[config.mk]
export PLATFORM = asap7
export DESIGN_NAME = uart_rx_fifo
export DESIGN_NICKNAME = d
export VERILOG_FILES = /design/src/rtl/uart_rx_fifo.sv
export SDC_FILE = /design/constraint.sdc
export NUM_CORES = 1
export LEC_CHECK = 0
export BUFFER_PORTS_ARGS = -buffer_cell BUFx2_ASAP7_75t_R
export CORE_AREA = 1 1 22.4 12
export CORNER = TC
export DETAILED_ROUTE_END_ITERATION = 10
export DIE_AREA = 0 0 23.4 13
export GPL_TIMING_DRIVEN = 0
export PLACE_DENSITY = 0.76
export SYNTH_ARGS = -nofsm -noshare
export SYNTH_HDL_FRONTEND = slang
export SYNTH_SLANG_ARGS = --single-unit
[constraint.sdc]
# times in ps, capacitances in fF
create_clock -name Clock -period 350 [get_ports Clock]
set_clock_uncertainty 10 [all_clocks]
set_input_delay 52.5 -clock Clock [delete_from_list [all_inputs] [get_ports Clock]]
set_output_delay 52.5 -clock Clock [all_outputs]
set_load 1 [all_outputs]
[src/rtl/uart_rx_fifo.sv]
// 8N1 UART receiver feeding a first-word-fall-through byte FIFO.
// Framing and overrun errors are reported as one-cycle pulses.
module uart_rx_fifo #(
  parameter int CLOCK_HZ = 50000000,
  parameter int BAUD     = 115200,
  parameter int DEPTH    = 16
) (
  input  logic                     Clock,
  input  logic                     Reset,
  input  logic                     iRX,
  output logic [7:0]               oData,
  output logic                     oValid,
  input  logic                     iReady,
  output logic [$clog2(DEPTH):0]   oCount,
  output logic                     oFramingError,
  output logic                     oOverrun
);

  localparam int B     = CLOCK_HZ / BAUD;
  localparam int H     = B / 2;
  localparam int CNT_W = $clog2(B);
  localparam int AW    = $clog2(DEPTH);
  localparam int CW    = AW + 1;

  localparam logic [CNT_W-1:0] BIT_RELOAD  = CNT_W'(B - 1);
  localparam logic [CNT_W-1:0] HALF_RELOAD = CNT_W'(H - 1);
  localparam logic [CW-1:0]    FULL_COUNT  = CW'(DEPTH);

  typedef enum logic [2:0] {
    ST_IDLE,
    ST_START,
    ST_DATA,
    ST_STOP,
    ST_BREAK
  } state_t;

  // Two-flop synchroniser; idles high so reset never looks like a start bit.
  logic rx_meta_reg;
  logic rxs_reg;

  always_ff @(posedge Clock) begin
    if (Reset) begin
      rx_meta_reg <= 1'b1;
      rxs_reg     <= 1'b1;
    end else begin
      rx_meta_reg <= iRX;
      rxs_reg     <= rx_meta_reg;
    end
  end

  state_t           state_reg, state_next;
  logic [CNT_W-1:0] cnt_reg, cnt_next;
  logic [7:0]       shift_reg, shift_next;
  logic [2:0]       bit_idx_reg, bit_idx_next;
  logic             push_req;
  logic             frame_err;
  logic             baud_expired;

  assign baud_expired = (cnt_reg == '0);

  always_ff @(posedge Clock) begin
    if (Reset) begin
      state_reg   <= ST_IDLE;
      cnt_reg     <= '0;
      shift_reg   <= '0;
      bit_idx_reg <= '0;
    end else begin
      state_reg   <= state_next;
      cnt_reg     <= cnt_next;
      shift_reg   <= shift_next;
      bit_idx_reg <= bit_idx_next;
    end
  end

  always_comb begin
    state_next   = state_reg;
    cnt_next     = cnt_reg;
    shift_next   = shift_reg;
    bit_idx_next = bit_idx_reg;
    push_req     = 1'b0;
    frame_err    = 1'b0;

    if (!baud_expired) begin
      cnt_next = cnt_reg - 1'b1;
    end

    case (state_reg)
      ST_IDLE: begin
        if (!rxs_reg) begin
          cnt_next   = HALF_RELOAD;
          state_next = ST_START;
        end
      end
      ST_START: begin
        if (baud_expired) begin
          if (rxs_reg) begin
            state_next = ST_IDLE;
          end else begin
            cnt_next     = BIT_RELOAD;
            bit_idx_next = '0;
            state_next   = ST_DATA;
          end
        end
      end
      ST_DATA: begin
        if (baud_expired) begin
          shift_next   = {rxs_reg, shift_reg[7:1]};
          cnt_next     = BIT_RELOAD;
          bit_idx_next = bit_idx_reg + 1'b1;
          if (bit_idx_reg == 3'd7) begin
            state_next = ST_STOP;
          end
        end
      end
      ST_STOP: begin
        // Leaving mid-stop-bit lets the next start edge be caught immediately.
        if (baud_expired) begin
          if (rxs_reg) begin
            push_req   = 1'b1;
            state_next = ST_IDLE;
          end else begin
            frame_err  = 1'b1;
            state_next = ST_BREAK;
          end
        end
      end
      ST_BREAK: begin
        if (rxs_reg) begin
          state_next = ST_IDLE;
        end
      end
      default: state_next = ST_IDLE;
    endcase
  end

  // FIFO: circular buffer of per-entry registers with a combinational head.
  logic [7:0]    mem_reg [DEPTH];
  logic [AW-1:0] wr_ptr_reg, rd_ptr_reg;
  logic [CW-1:0] count_reg;
  logic [DEPTH-1:0] entry_we;
  logic          fifo_full;
  logic          pop;
  logic          push_en;
  logic          overrun_next;
  logic          frame_err_reg;
  logic          overrun_reg;

  assign fifo_full = (count_reg == FULL_COUNT);
  assign pop       = oValid && iReady;
  // A simultaneous pop frees a slot, so a full FIFO still accepts the byte.
  assign push_en      = push_req && (!fifo_full || pop);
  assign overrun_next = push_req && fifo_full && !pop;

  for (genvar gi = 0; gi < DEPTH; gi++) begin : g_entry_we
    assign entry_we[gi] = push_en && (wr_ptr_reg == AW'(gi));
  end

  always_ff @(posedge Clock) begin
    for (int i = 0; i < DEPTH; i++) begin
      if (entry_we[i]) begin
        mem_reg[i] <= shift_reg;
      end
    end
  end

  always_ff @(posedge Clock) begin
    if (Reset) begin
      wr_ptr_reg    <= '0;
      rd_ptr_reg    <= '0;
      count_reg     <= '0;
      frame_err_reg <= 1'b0;
      overrun_reg   <= 1'b0;
    end else begin
      if (push_en) begin
        wr_ptr_reg <= wr_ptr_reg + 1'b1;
      end
      if (pop) begin
        rd_ptr_reg <= rd_ptr_reg + 1'b1;
      end
      case ({push_en, pop})
        2'b10:   count_reg <= count_reg + 1'b1;
        2'b01:   count_reg <= count_reg - 1'b1;
        default: count_reg <= count_reg;
      endcase
      frame_err_reg <= frame_err;
      overrun_reg   <= overrun_next;
    end
  end

  assign oValid        = (count_reg != '0);
  assign oData         = oValid ? mem_reg[rd_ptr_reg] : 8'h00;
  assign oCount        = count_reg;
  assign oFramingError = frame_err_reg;
  assign oOverrun      = overrun_reg;

endmodule

Word-level counts from Yosys, hierarchy flattened
Memories as Yosys holds them, arrays and structs flattened. A register that Yosys moved wholly into a read port is not among the register bits.
Cells that the tools add are included.
Widths: inputs -> output; s select.
{"block": "word_totals", "wordCells": 202, "mem_bits_ro": 0, "latchBits": 0, "inputBits": 4, "mem_count": 1, "regBits": 40, "mem_bits_rw": 128, "out_inout_bits": 16}
{"memory": "mem_reg", "words": 16, "width": 8, "rd": 1, "rd_ports_with_merged_regs": 1, "wr": 1, "line": "137", "rtl": "logic [7:0] mem_reg [DEPTH];"}
{"block": "classes", "n_mux": 104, "n_reduce_logical": 48, "multipliers": 0, "shifts": 0, "n_lt_le_gt_ge": 0, "n_div": 0, "n_addsub": 6, "n_eq_ne": 30, "n_bitwise": 2}
{"op": "$mux 8", "count": 16}
{"op": "$reduce_or 8->1", "count": 15}
{"op": "$mux 4", "count": 17}
{"op": "$mux 1", "count": 51}
{"op": "$mux 9", "count": 5}
{"op": "$eq 4x4->1 const B", "count": 8}
{"op": "$mux 3", "count": 10}
{"op": "$pmux 9 s3", "count": 1}
{"op": "$logic_and 1x1->1", "count": 20}
{"op": "$eq 4x3->1 const B", "count": 4}
{"op": "$pmux 3 s5", "count": 1}
{"op": "$ne 2x2->1 const B", "count": 7}
{"op": "$pmux 5 s2", "count": 1}
{"op": "$logic_not 9->1", "count": 1}
{"op": "$sub 9x1->9 const B", "count": 1}
{"op": "$add 4x1->4 const B", "count": 2}
{"op": "$eq 4x2->1 const B", "count": 2}
{"op": "$eq 3x2->1 const B", "count": 2}
{"op": "$eq 3x3->1 const B", "count": 2}
{"op": "$pmux 3 s2", "count": 1}
{"op": "$reduce_and 6->1", "count": 1}
{"op": "$add 5x1->5 const B", "count": 1}
{"op": "$eq 5x5->1 const B", "count": 1}
{"op": "$reduce_bool 5->1", "count": 1}
{"op": "16 further kinds", "count": 19}

Longest topological paths before layout
Gate-level depths: netlist of the first run.
{"block": "depth", "ltp_word": 23, "depth_mapped": 11}

Worst setup path after synthesis of the first run
Ideal clock, no wire load.
{"block": "synth_timing", "kind": "flip-flop to flip-flop", "start": "register count_reg[3], in the netlist oCount[3]", "end": "register count_reg[3], in the netlist oCount[3]", "path_buffers": 0, "path_stages_with_launch": 11, "arrival_time_ps": 383.7, "synth_period_minus_slack_ps": 399.5, "path_slack_ps": -49.5, "t_required_ps": 334.2, "setup_time_ps": 5.8, "path_cell_list": "DFFHQNx1 > AND5x1 > OR2x2 > AO21x1 > INVx1 > FAx1 > INVx1 > FAx1 > OR5x1 > OA211x2 > AO21x1"}
{"block": "synth_via", "elab_chain_len": 6}
{"element": "start, declared", "line": "139", "rtl": "logic [CW-1:0] count_reg;"}
{"element": "start signal, assigned", "line": "181", "rtl": "2'b10: count_reg <= count_reg + 1'b1;"}
{"element": "start signal, assigned", "line": "182", "rtl": "2'b01: count_reg <= count_reg - 1'b1;"}
{"element": "start signal, assigned", "line": "183", "rtl": "default: count_reg <= count_reg;"}
{"element": "$eq 5x5->1 / $reduce_bool 5->1 (equally long branches)", "line": "148, 190"}
{"element": "$logic_not 1->1 / $logic_and 1x1->1 (equally long branches)", "line": "151, 149"}
{"element": "$logic_or 1x1->1", "line": "151", "rtl": "assign push_en = push_req && (!fifo_full || pop);"}
{"element": "$logic_and 1x1->1", "line": "151"}
{"element": "$eq 2x1->1 / $eq 2x2->1 (equally long branches)", "line": "180", "rtl": "case ({push_en, pop})"}
{"element": "$pmux 5 s2 / $reduce_bool 2->1 (equally long branches)"}
Parallel ways exist; a longest one is shown, timed or not.
A chain may end at the register's enable or synchronous reset.

==> qor.csv, run 1 <==
metric;value;unit
status;complete, but fails checks;
failing checks;negative setup slack;
Setup WS post-layout;-59.4;ps
FP Rows;40;
DP Area;128;µm²
synthesized flop and latch total;172;
Lkg Pwr;0.153;µW
clock group share of total power;0.312;
largest net degree at the start of global routing;17;
syn_nets;984;
DP Cell Count;1076;
full die area;304;µm²
r2r startpoint;oCount[1]$_SDFFE_PP0P_;
largest area contributor in the netlist;DFFHQNx1;
clock transition at the registers of the reported paths;14;ps
R2R depth;10;
total power;2170;µW
clock sinks;172;
Final Setup Violations;10;
CP Launch Type;flop;
fin util;0.610;
Avg Cell Area, Syn;0.127;µm²
All-Layer GR Usage;0.119;
reg2reg end;oCount[3]$_SDFFE_PP0P_;
H-tree levels;4;
vias in the first global route;7673;
M4 WL;554;µm
Required @ worst endpoint;288;ps
total grt overflow;0;
routed vias;9212;
Final Slew Violations;0;
async set-reset flop share out of synthesis;0;
crit path max fanout;10;
final net count;1061;
Seq pwr share;0.318;
clock tree root driver cell;BUFx8;
Tcrit/Tclk final;1.17;
worst relative slew slack;0.721;
Area contributors post-synth;DFFHQNx1 40%, AOI21x1 8.8%, NAND2x1 8.4%;
Synth cell types;32;
Skew-Pair Late Insertion Delay;82;ps
P_int;1480;µW
worst setup path category;flop to output port;
CTS tree;built;
core box area;230;µm²
reg-to-reg slack, setup;-12;ps
post-synthesis cell area;124;µm²
gpl congestion;0.608;
worst min-delay path class;input pin to flop;
Starting Density;0.540;
RSZ-0062 raised after global routing;yes;
Diodes inserted;0;
WL final;2.98;mm
area delta synth->final;12.9;%
Switching Share;0.318;
DR DRC count;0;
min Tclk post-route;409;ps
Die Ht;13;µm
Most used DFF post-synth;DFFHQNx1;
pwr/cell area;15500;nW/µm²
yosys warns;1;
Gate power share;0.370;
Largest register FFs;128;
maximum VDD drop;8.62;mV
I/O Pins;20;
max_cap viols;0;
clock buffer depth;2;
Cells after Synth;978;
register area share after synthesis;0.403;
M3 Wirelength;1.12;mm
post-route ant nets;0;
f_max;2440;MHz
measured slew at the worst slew-check pin;89.4;ps
setup TNS;-469;ps
Die X;23.4;µm
vias per cell;8.02;
Post-Layout Cell Count;1148;
share of post-route cells with drive strength above 1;0.417;
TritonRoute pass-1 iters;4;
global-route wire length before repair;4.36;mm
share of the synthesized area in the top cell type;0.403;
M2 WL;1.27;mm
crit end category;output port;
Port Buffers;18;
crit path DAT;347;ps
worst setup path endpoint;oData[3];
Finished Cell Area;140;µm²
Sw Pwr;689;µW
Iter 0 DRT Violations;268;
Final Hold Fails;0;
CTS buffer count;17;
post-DP HPWL;2.15;mm
routed len/inst;2.59;µm
metrics by stage:
| stage | worst slack, ps | hold WS, ps |
|---|---|---|
| after floorplan | -30.0 | 35.7 |
| after global placement | -65.9 | 36.0 |
| after detailed placement | -71.0 | 36.8 |
| after CTS | -61.9 | 2.25 |
| after global routing | -69.6 | 4.80 |
| final | -59.4 | 4.78 |
Yosys cell counts (all sizes together) (6+ instances only):
library cell / number
DFFHQN: 172
AND3: 38
AO21: 17
OA21: 53
OR5: 19
AOI21: 94
AND2: 110
NOR2: 12
INV: 103
NAND2: 119
XNOR2: 6
BUF: 72
AND4: 17
OR3: 37
OA211: 81
layer usage:
layer | GRT usage | vias up
M1 | - | 3449
M2 | 0.330 | 4975
M3 | 0.179 | 743
M4 | 0.0630 | 43
M5 | 0.0189 | 2
M6 | 0 | 0
M7 | 0 | -
power groups by stage:
stage                     Sequential [µW]  Combinational, µW  Clock [µW]
after global routing                  692                835         697
after global placement                717                711           0
after CTS                             690                798         676
final                                 691                803         676
after detailed placement              717                715           0
after floorplan                       710                573           0
layout make-up:
cell class                 instances  area, µm²
inverter                         103       4.58
fill                            1198       89.9
sequential                       172       50.2
buffer                            70       6.59
clock inverter                     9      0.860
tap                               80       2.33
clock buffer                      23       6.59
timing repair buffer              60       4.99
multi-input combinational        631       64.3
cell families (layout without fill, tap and decap cells):
kind of cell,count (synthesis),count (layout),share of synthesized area
flops,172,172,0.403
simple gates,368,368,0.270
buf+inv,175,265,0.0854
xor+xnor,8,8,0.0103
compound gates,253,253,0.227
fa+ha+maj,2,2,0.00328
layout by cell type, fill, tap and decap left out, types with 2 or more instances in the layout:
master / n
AND2x2: 109
AND3x1: 38
AND4x1: 15
AND4x2: 2
AND5x1: 2
AND5x2: 2
AO21x1: 16
AO32x1: 2
AOI21x1: 94
BUFx10: 3
BUFx16f: 16
BUFx2: 70
BUFx3: 41
BUFx4f: 2
BUFx6f: 18
DFFHQNx1: 171
FAx1: 2
INVx1: 100
INVx3: 4
INVx5: 7
NAND2x1: 112
NAND2x2: 7
NOR2x1: 11
OA211x2: 81
OA21x2: 53
OAI21x1: 5
OR2x2: 5
OR3x1: 37
OR4x1: 5
OR5x1: 10
OR5x2: 9
XNOR2x2: 6
XOR2x2: 2
worst min path at each step:
stage                                              to  slack (ps)              startpoint  depth (start not counted)
after floorplan                    rxs_reg$_SDFF_PP1_          36  rx_meta_reg$_SDFF_PP1_                          1
after global placement             rxs_reg$_SDFF_PP1_          36  rx_meta_reg$_SDFF_PP1_                          1
after detailed placement           rxs_reg$_SDFF_PP1_          37  rx_meta_reg$_SDFF_PP1_                          1
after CTS                      oCount[4]$_SDFFE_PP0P_           2                   Reset                          3
after global routing      bit_idx_reg[1]$_SDFFE_PP0P_           5                   Reset                          3
final                     bit_idx_reg[1]$_SDFFE_PP0P_           5                   Reset                          3
repair_timing:
action,in CTS,in global routing
pin swaps,10,16
hold buffers,4,0
endpoints found under the setup margin,13,43
resized for setup,38,18
cloned,0,4
setup buffers,24,11
hold endpoints to repair,4,0
worst max-delay path: stages (launching register included):
cell      delay, ps
DFFHQNx1         61
BUFx6f           29
BUFx6f           25
NAND2x1          11
OA211x2          37
OR3x1            32
AND3x1           19
OA21x2           25
BUFx2            20
Note: power is estimated with default switching activity, not from simulation.
==> run 2, diff against run 1 <==
- ABC_AREA: unset -> 1
- CORE_AREA: 1 1 22.4 12 -> 1 1 23.3 12.4
- DIE_AREA: 0 0 23.4 13 -> 0 0 24.3 13.4
- SKIP_CTS_REPAIR_TIMING: unset -> 1
==> run 2 against run 1 <==
- sequential power hardly changed
- cell count up 8.1%
- sequential share of layout area shrank 3.0 points
- largest power group is now the clock network
- the run still ends with negative setup slack unresolved
- register-to-register slack got worse by 12 ps
- via count up 5.8%
==> qor.csv, run 2 <==
metric;value;unit;change
status;complete, but fails checks;;
failing checks;negative setup slack;;
vias in the first global route;8432;;+9.9%
Most used DFF post-synth;DFFHQNx1;;
crit path DAT;344;ps;-3 ps
Final Hold Fails;0;;unchanged
TritonRoute pass-1 iters;3;;-1
Lkg Pwr;0.159;µW;+3.9%
CTS tree;built;;
area delta synth->final;13.8;%;
register area share after synthesis;0.372;;-0.0314
yosys warns;1;;unchanged
r2r startpoint;cnt_reg[0]$_SDFF_PP0_;;
clock transition at the registers of the reported paths;14;ps;about the same
Cells after Synth;1062;;+8.6%
CTS buffer count;17;;unchanged
share of post-route cells with drive strength above 1;0.244;;-0.172
Die X;24.3;µm;+3.8%
Required @ worst endpoint;288;ps;about the same
f_max;2460;MHz;+0.68%
full die area;326;µm²;+7.0%
Area contributors post-synth;DFFHQNx1 37%, OAI21x1 23%, NAND2x1 6.6%;;
Tcrit/Tclk final;1.16;;-0.00795
most frequent cells in the layout;271 x OAI21x1, 168 x DFFHQNx1, 165 x INVx1;;
WL final;3.07;mm;+3.3%
Skew-Pair Late Insertion Delay;88;ps;+6 ps
DR DRC count;0;;unchanged
Avg Cell Area, Syn;0.127;µm²;-0.14%
Port Buffers;19;;+1
R2R depth;13;;+3
routed len/inst;2.48;µm;-4.5%
Place WS;-51.2;ps;+19.8 ps
worst relative slew slack;0.690;;-0.0307
fill count;1199;;+0.083%
clock buffer depth;2;;unchanged
I/O Pins;20;;unchanged
min Tclk post-route;407;ps;-2.78 ps
vias per cell;7.86;;-2.1%
Setup WS post-layout;-56.6;ps;+2.78 ps
area of the multi-input gates;70.1;µm²;+9.0%
total grt overflow;0;;unchanged
syn_nets;1068;;+8.5%
commonest non-fill, non-tap cell in the layout;OAI21x1;;
WHS Path Cells;4;;+1
Post-Layout Cell Count;1241;;+8.1%
final net count;1152;;+8.6%
max_cap viols;0;;unchanged
crit end category;output port;;
share of the synthesized area in the top cell type;0.372;;-0.0314
H-tree levels;4;;unchanged
maximum VDD drop;7.81;mV;-9.4%
Synth cell types;34;;+6.3%
storage element area;50.2;µm²;about the same
reg-to-reg slack, setup;-24;ps;-12 ps
largest net degree at the start of global routing;17;;unchanged
CP Launch Type;flop;;
Final Slew Violations;0;;unchanged
clock sinks;172;;unchanged
All-Layer GR Usage;0.112;;-0.00724
clock tree root driver cell;BUFx8;;
FP Rows;41;;+2.5%
worst setup path category;flop to output port;;
Die Ht;13.4;µm;+3.1%
Iter 0 DRT Violations;233;;-13%
worst setup path endpoint;oData[3];;
Synth top cells by count;271 x OAI21x1, 172 x DFFHQNx1, 169 x INVx1;;
largest area contributor in the netlist;DFFHQNx1;;
post-route ant nets;0;;unchanged
worst min-delay path class;input pin to flop;;
pwr/cell area;14200;nW/µm²;-7.9%
global-route wire length before repair;4.52;mm;+3.6%
async set-reset flop share out of synthesis;0;;unchanged
DP Cell Count;1163;;+8.1%
synthesized flop and latch total;172;;unchanged
measured slew at the worst slew-check pin;99.2;ps;+9.84 ps
core box area;246;µm²;+6.9%
crit path max fanout;10;;unchanged
RSZ-0062 raised after global routing;yes;;
post-synthesis cell area;135;µm²;+8.4%
Diodes inserted;0;;unchanged
reg2reg end;oCount[3]$_SDFFE_PP0P_;;
routed vias;9750;;+5.8%
Starting Density;0.548;;+0.00773
Largest register FFs;128;;unchanged
fin util;0.623;;+0.0133
post-DP HPWL;2.14;mm;-0.74%
gpl congestion;0.598;;-1.8%
most common cell in the netlist;OAI21x1;;
Final Setup Violations;73;;+63
setup TNS;-713;ps;-243 ps
-- run 2: cell types whose count changed in the layout (fill, tap and decap cells not counted), moves of 16 or more --
cell,delta
AND2x2,-101
AO21x1,+25
AOI21x1,-60
BUFx6f,+16
INVx1,+65
OA211x2,-72
OAI21x1,+266
OR3x1,-32
-- run 2: per-stage QoR --
stage                     hold slack [ps]  total power, µW  instance area [µm²]
after detailed placement             37.8             1320                  139
after CTS                           -19.9             2090                  147
after global routing                 7.66             2230                  153
after floorplan                      35.7             1220                  135
final                                9.71             2180                  153
after global placement               36.5             1320                  139
-- run 2: cells by family after synthesis --
group | share of synthesized area
fa+ha+maj | 0.00303
simple gates | 0.154
flops | 0.372
buf+inv | 0.113
xor+xnor | 0.00357
compound gates | 0.354
-- run 2: how the worst min path moves through the flow --
stage                           startpoint                     end  slack, ps
floorplan           rx_meta_reg$_SDFF_PP1_      rxs_reg$_SDFF_PP1_         36
global placement    rx_meta_reg$_SDFF_PP1_      rxs_reg$_SDFF_PP1_         37
detailed placement  rx_meta_reg$_SDFF_PP1_      rxs_reg$_SDFF_PP1_         38
CTS                                    iRX  rx_meta_reg$_SDFF_PP1_        -20
global route                         Reset   cnt_reg[1]$_SDFF_PP0_          8
finish                               Reset   cnt_reg[1]$_SDFF_PP0_         10
-- run 2: layout make-up --
cell class                      count  share of cell area
Multi-Input combinational cell    633               0.457
Inverter                          175              0.0515
Timing Repair Buffer               63              0.0369
Sequential cell                   172               0.327
Clock inverter                      6             0.00361
Tap cell                           82              0.0156
Clock buffer                       26              0.0536
Buffer                             84              0.0546
-- run 2: critical path, cell delays in order (launching register included) --
cell      delay, ps
DFFHQNx2         76
INVx4            24
BUFx4f           34
NAND2x1          12
AO32x1           35
NOR2x1           16
OAI21x1          16
AOI21x1          17
BUFx2            23
-- run 2: per-layer routing --
| layer | routed length (µm) | track usage |
|---|---|---|
| M2 | 1170 | 0.273 |
| M3 | 1410 | 0.215 |
| M4 | 417 | 0.0359 |
| M5 | 68 | 0.0249 |
| M6 | 5 | 0 |
| M7 | 0 | 0 |
-- run 2: report_power, final --
part / total, µW / switching (µW) / leakage [µW] / internal [µW]
clock network: 778 / 262 / 0.0137 / 516
registers: 693 / 38.6 / 0.0380 / 654
logic: 712 / 421 / 0.107 / 291
==> run 3, diff against run 2 <==
--- a/config.mk
+++ b/config.mk
@@ -12,5 +12,5 @@
 export DETAILED_ROUTE_END_ITERATION = 10
 export DIE_AREA = 0 0 24.3 13.4
-export GPL_TIMING_DRIVEN = 0
+export MAX_ROUTING_LAYER = M5
 export PLACE_DENSITY = 0.76
 export SKIP_CTS_REPAIR_TIMING = 1
==> constraint.sdc (replaced) <==
# times in ps, capacitances in fF
create_clock -name Clock -period 350 [get_ports Clock]
set_clock_uncertainty 10 [all_clocks]
set_input_delay 17.5 -clock Clock [delete_from_list [all_inputs] [get_ports Clock]]
set_output_delay 17.5 -clock Clock [all_outputs]
set_load 1 [all_outputs]
==> run 3 against run 2 <==
- the run still ends with negative setup slack unresolved
- register-to-register slack better by 31 ps
- setup slack better by 46 ps
- via count is 5.0% lower
- cell count is 3.8% lower
- design area is 3.6% lower
- core utilization is 2.2 points lower
- clock power is 11% lower
- power is 5.0% lower
- die area stayed put
- sequential power is 0.6% lower
- critical path depth is 1 higher
- non-clock buffer count is 46 lower
- critical path type unchanged
- highest routed layer is now M5
==> qor.csv, run 3 (synthesized netlist as in run 2, its figures left out) <==
metric;value;unit;change
Die Ht;13.4;µm;unchanged
CTS tree;built;;
M3 Wirelength;1.34;mm;-5.0%
worst setup path category;flop to output port;;
clock tree root driver cell;BUFx8;;
Tcrit/Tclk final;1.03;;-0.131
post-DP HPWL;1.75;mm;-18%
vias in the first global route;8048;;-4.6%
total grt overflow;0;;unchanged
RSZ-0062 raised after global routing;yes;;
clock transition at the registers of the reported paths;14;ps;about the same
Diodes inserted;0;;unchanged
Required @ worst endpoint;323;ps;+35 ps
TritonRoute pass-1 iters;4;;+1
storage element area;50.2;µm²;about the same
share of post-route cells with drive strength above 1;0.210;;-0.0346
pwr/cell area;14000;nW/µm²;-1.5%
f_max;2770;MHz;+13%
routed vias;9267;;-5.0%
fill count;1157;;-3.5%
Port Buffers;19;;unchanged
full die area;326;µm²;unchanged
Skew-Pair Late Insertion Delay;79;ps;-10 ps
area of the multi-input gates;69.5;µm²;-0.83%
Final Setup Violations;8;;-89%
DP Area;137;µm²;-1.3%
post-route ant nets;0;;unchanged
max_cap viols;0;;unchanged
routed len/inst;2.30;µm;-7.2%
gpl congestion;0.612;;+2.3%
M4 WL;325;µm;-22%
measured slew at the worst slew-check pin;150;ps;+50.9 ps
All-Layer GR Usage;0.132;;+0.0197
core box area;246;µm²;unchanged
failing checks;negative setup slack;;
Final Slew Violations;0;;unchanged
r2r startpoint;state_reg[0]$_SDFFE_PP0P_;;
I/O Pins;20;;unchanged
min Tclk post-route;361;ps;-45.8 ps
Starting Density;0.548;;unchanged
DR DRC count;0;;unchanged
vias per cell;7.76;;-1.2%
Top Layer Used;M5;;
status;complete, but fails checks;;
global-route wire length before repair;4.16;mm;-7.9%
crit path max fanout;9;;-1
maximum VDD drop;8.21;mV;+5.1%
HP Start;iReady;;
Finished Cell Area;148;µm²;-3.6%
H-tree levels;4;;unchanged
area delta synth->final;9.73;%;
worst relative slew slack;0.531;;-0.159
Final Hold Fails;0;;unchanged
setup TNS;-66.6;ps;+646 ps
crit end category;output port;;
clock sinks;172;;unchanged
most frequent cells in the layout;271 x OAI21x1, 171 x DFFHQNx1, 164 x INVx1;;
final net count;1105;;-4.1%
crit path DAT;333;ps;-11 ps
WL final;2.74;mm;-11%
Largest register FFs;128;;unchanged
largest net degree at the start of global routing;49;;+32
Lkg Pwr;0.147;µW;-7.1%
clock buffer depth;2;;unchanged
WHS Path Cells;5;;+1
commonest non-fill, non-tap cell in the layout;OAI21x1;;
M2 WL;1.04;mm;-11%
CP Launch Type;flop;;
reg2reg end;oCount[3]$_SDFFE_PP0P_;;
CTS buffer count;17;;unchanged
worst min-delay path class;input pin to flop;;
R2R depth;13;;unchanged
reg-to-reg slack, setup;7;ps;+31 ps
Setup WS post-layout;-10.8;ps;+45.8 ps
Iter 0 DRT Violations;166;;-29%
hold endpoint;oOverrun$_SDFF_PP0_;;
FP Rows;41;;unchanged
Die X;24.3;µm;unchanged
-- run 3: metal layers --
layer | vias up | global-route usage
M1 | 3553 | -
M2 | 5138 | 0.243
M3 | 542 | 0.205
M4 | 34 | 0.0270
M5 | 0 | 0.0149
M6 | 0 | -
M7 | - | -
-- run 3: report_power, final --
part | leakage (µW) | internal [µW] | total, µW | switching (µW)
Combinational | 0.0978 | 291 | 693 | 403
Clock | 0.0118 | 442 | 690 | 249
Sequential | 0.0378 | 654 | 689 | 34.8
-- run 3: area by class of cell --
cell class,count,area share
Sequential cell,172,0.339
Multi-Input combinational cell,631,0.470
Timing Repair inverter,1,0.000591
Clock inverter,5,0.00286
Timing Repair Buffer,101,0.0689
Tap cell,82,0.0162
Inverter,175,0.0535
Clock buffer,27,0.0492
-- run 3: worst max-delay path, stage by stage (launching register included) --
cell	delay, ps
DFFHQNx2	59
BUFx6f	27
INVx5	15
BUFx6f	26
OA21x2	23
AO32x1	27
NOR2x1	15
OAI21x1	22
AOI21x1	12
BUFx2	22
-- run 3: per-stage QoR --
step                cells  total power (µW)  hold slack, ps  worst slack [ps]   util
floorplan            1062              1220            17.6             -33.8      -
global placement     1136              1330            33.9              12.5  0.555
detailed placement   1136              1340            34.2              2.84  0.555
CTS                  1168              2020           -51.1             -25.6  0.587
global route         1194              2120            1.86             -19.4  0.601
finish               1194              2070            3.65             -10.8  0.601
-- run 3: how the worst max path moves through the flow --
stage | from | endpoint | slack [ps]
after floorplan | state_reg[0]$_SDFFE_PP0P_ | oCount[3]$_SDFFE_PP0P_ | -34
after global placement | state_reg[0]$_SDFFE_PP0P_ | oCount[3]$_SDFFE_PP0P_ | 12
after detailed placement | state_reg[0]$_SDFFE_PP0P_ | oCount[3]$_SDFFE_PP0P_ | 3
after CTS | flop | oData[5] | -26
after global routing | flop | oData[3] | -19
final | flop | oData[3] | -11
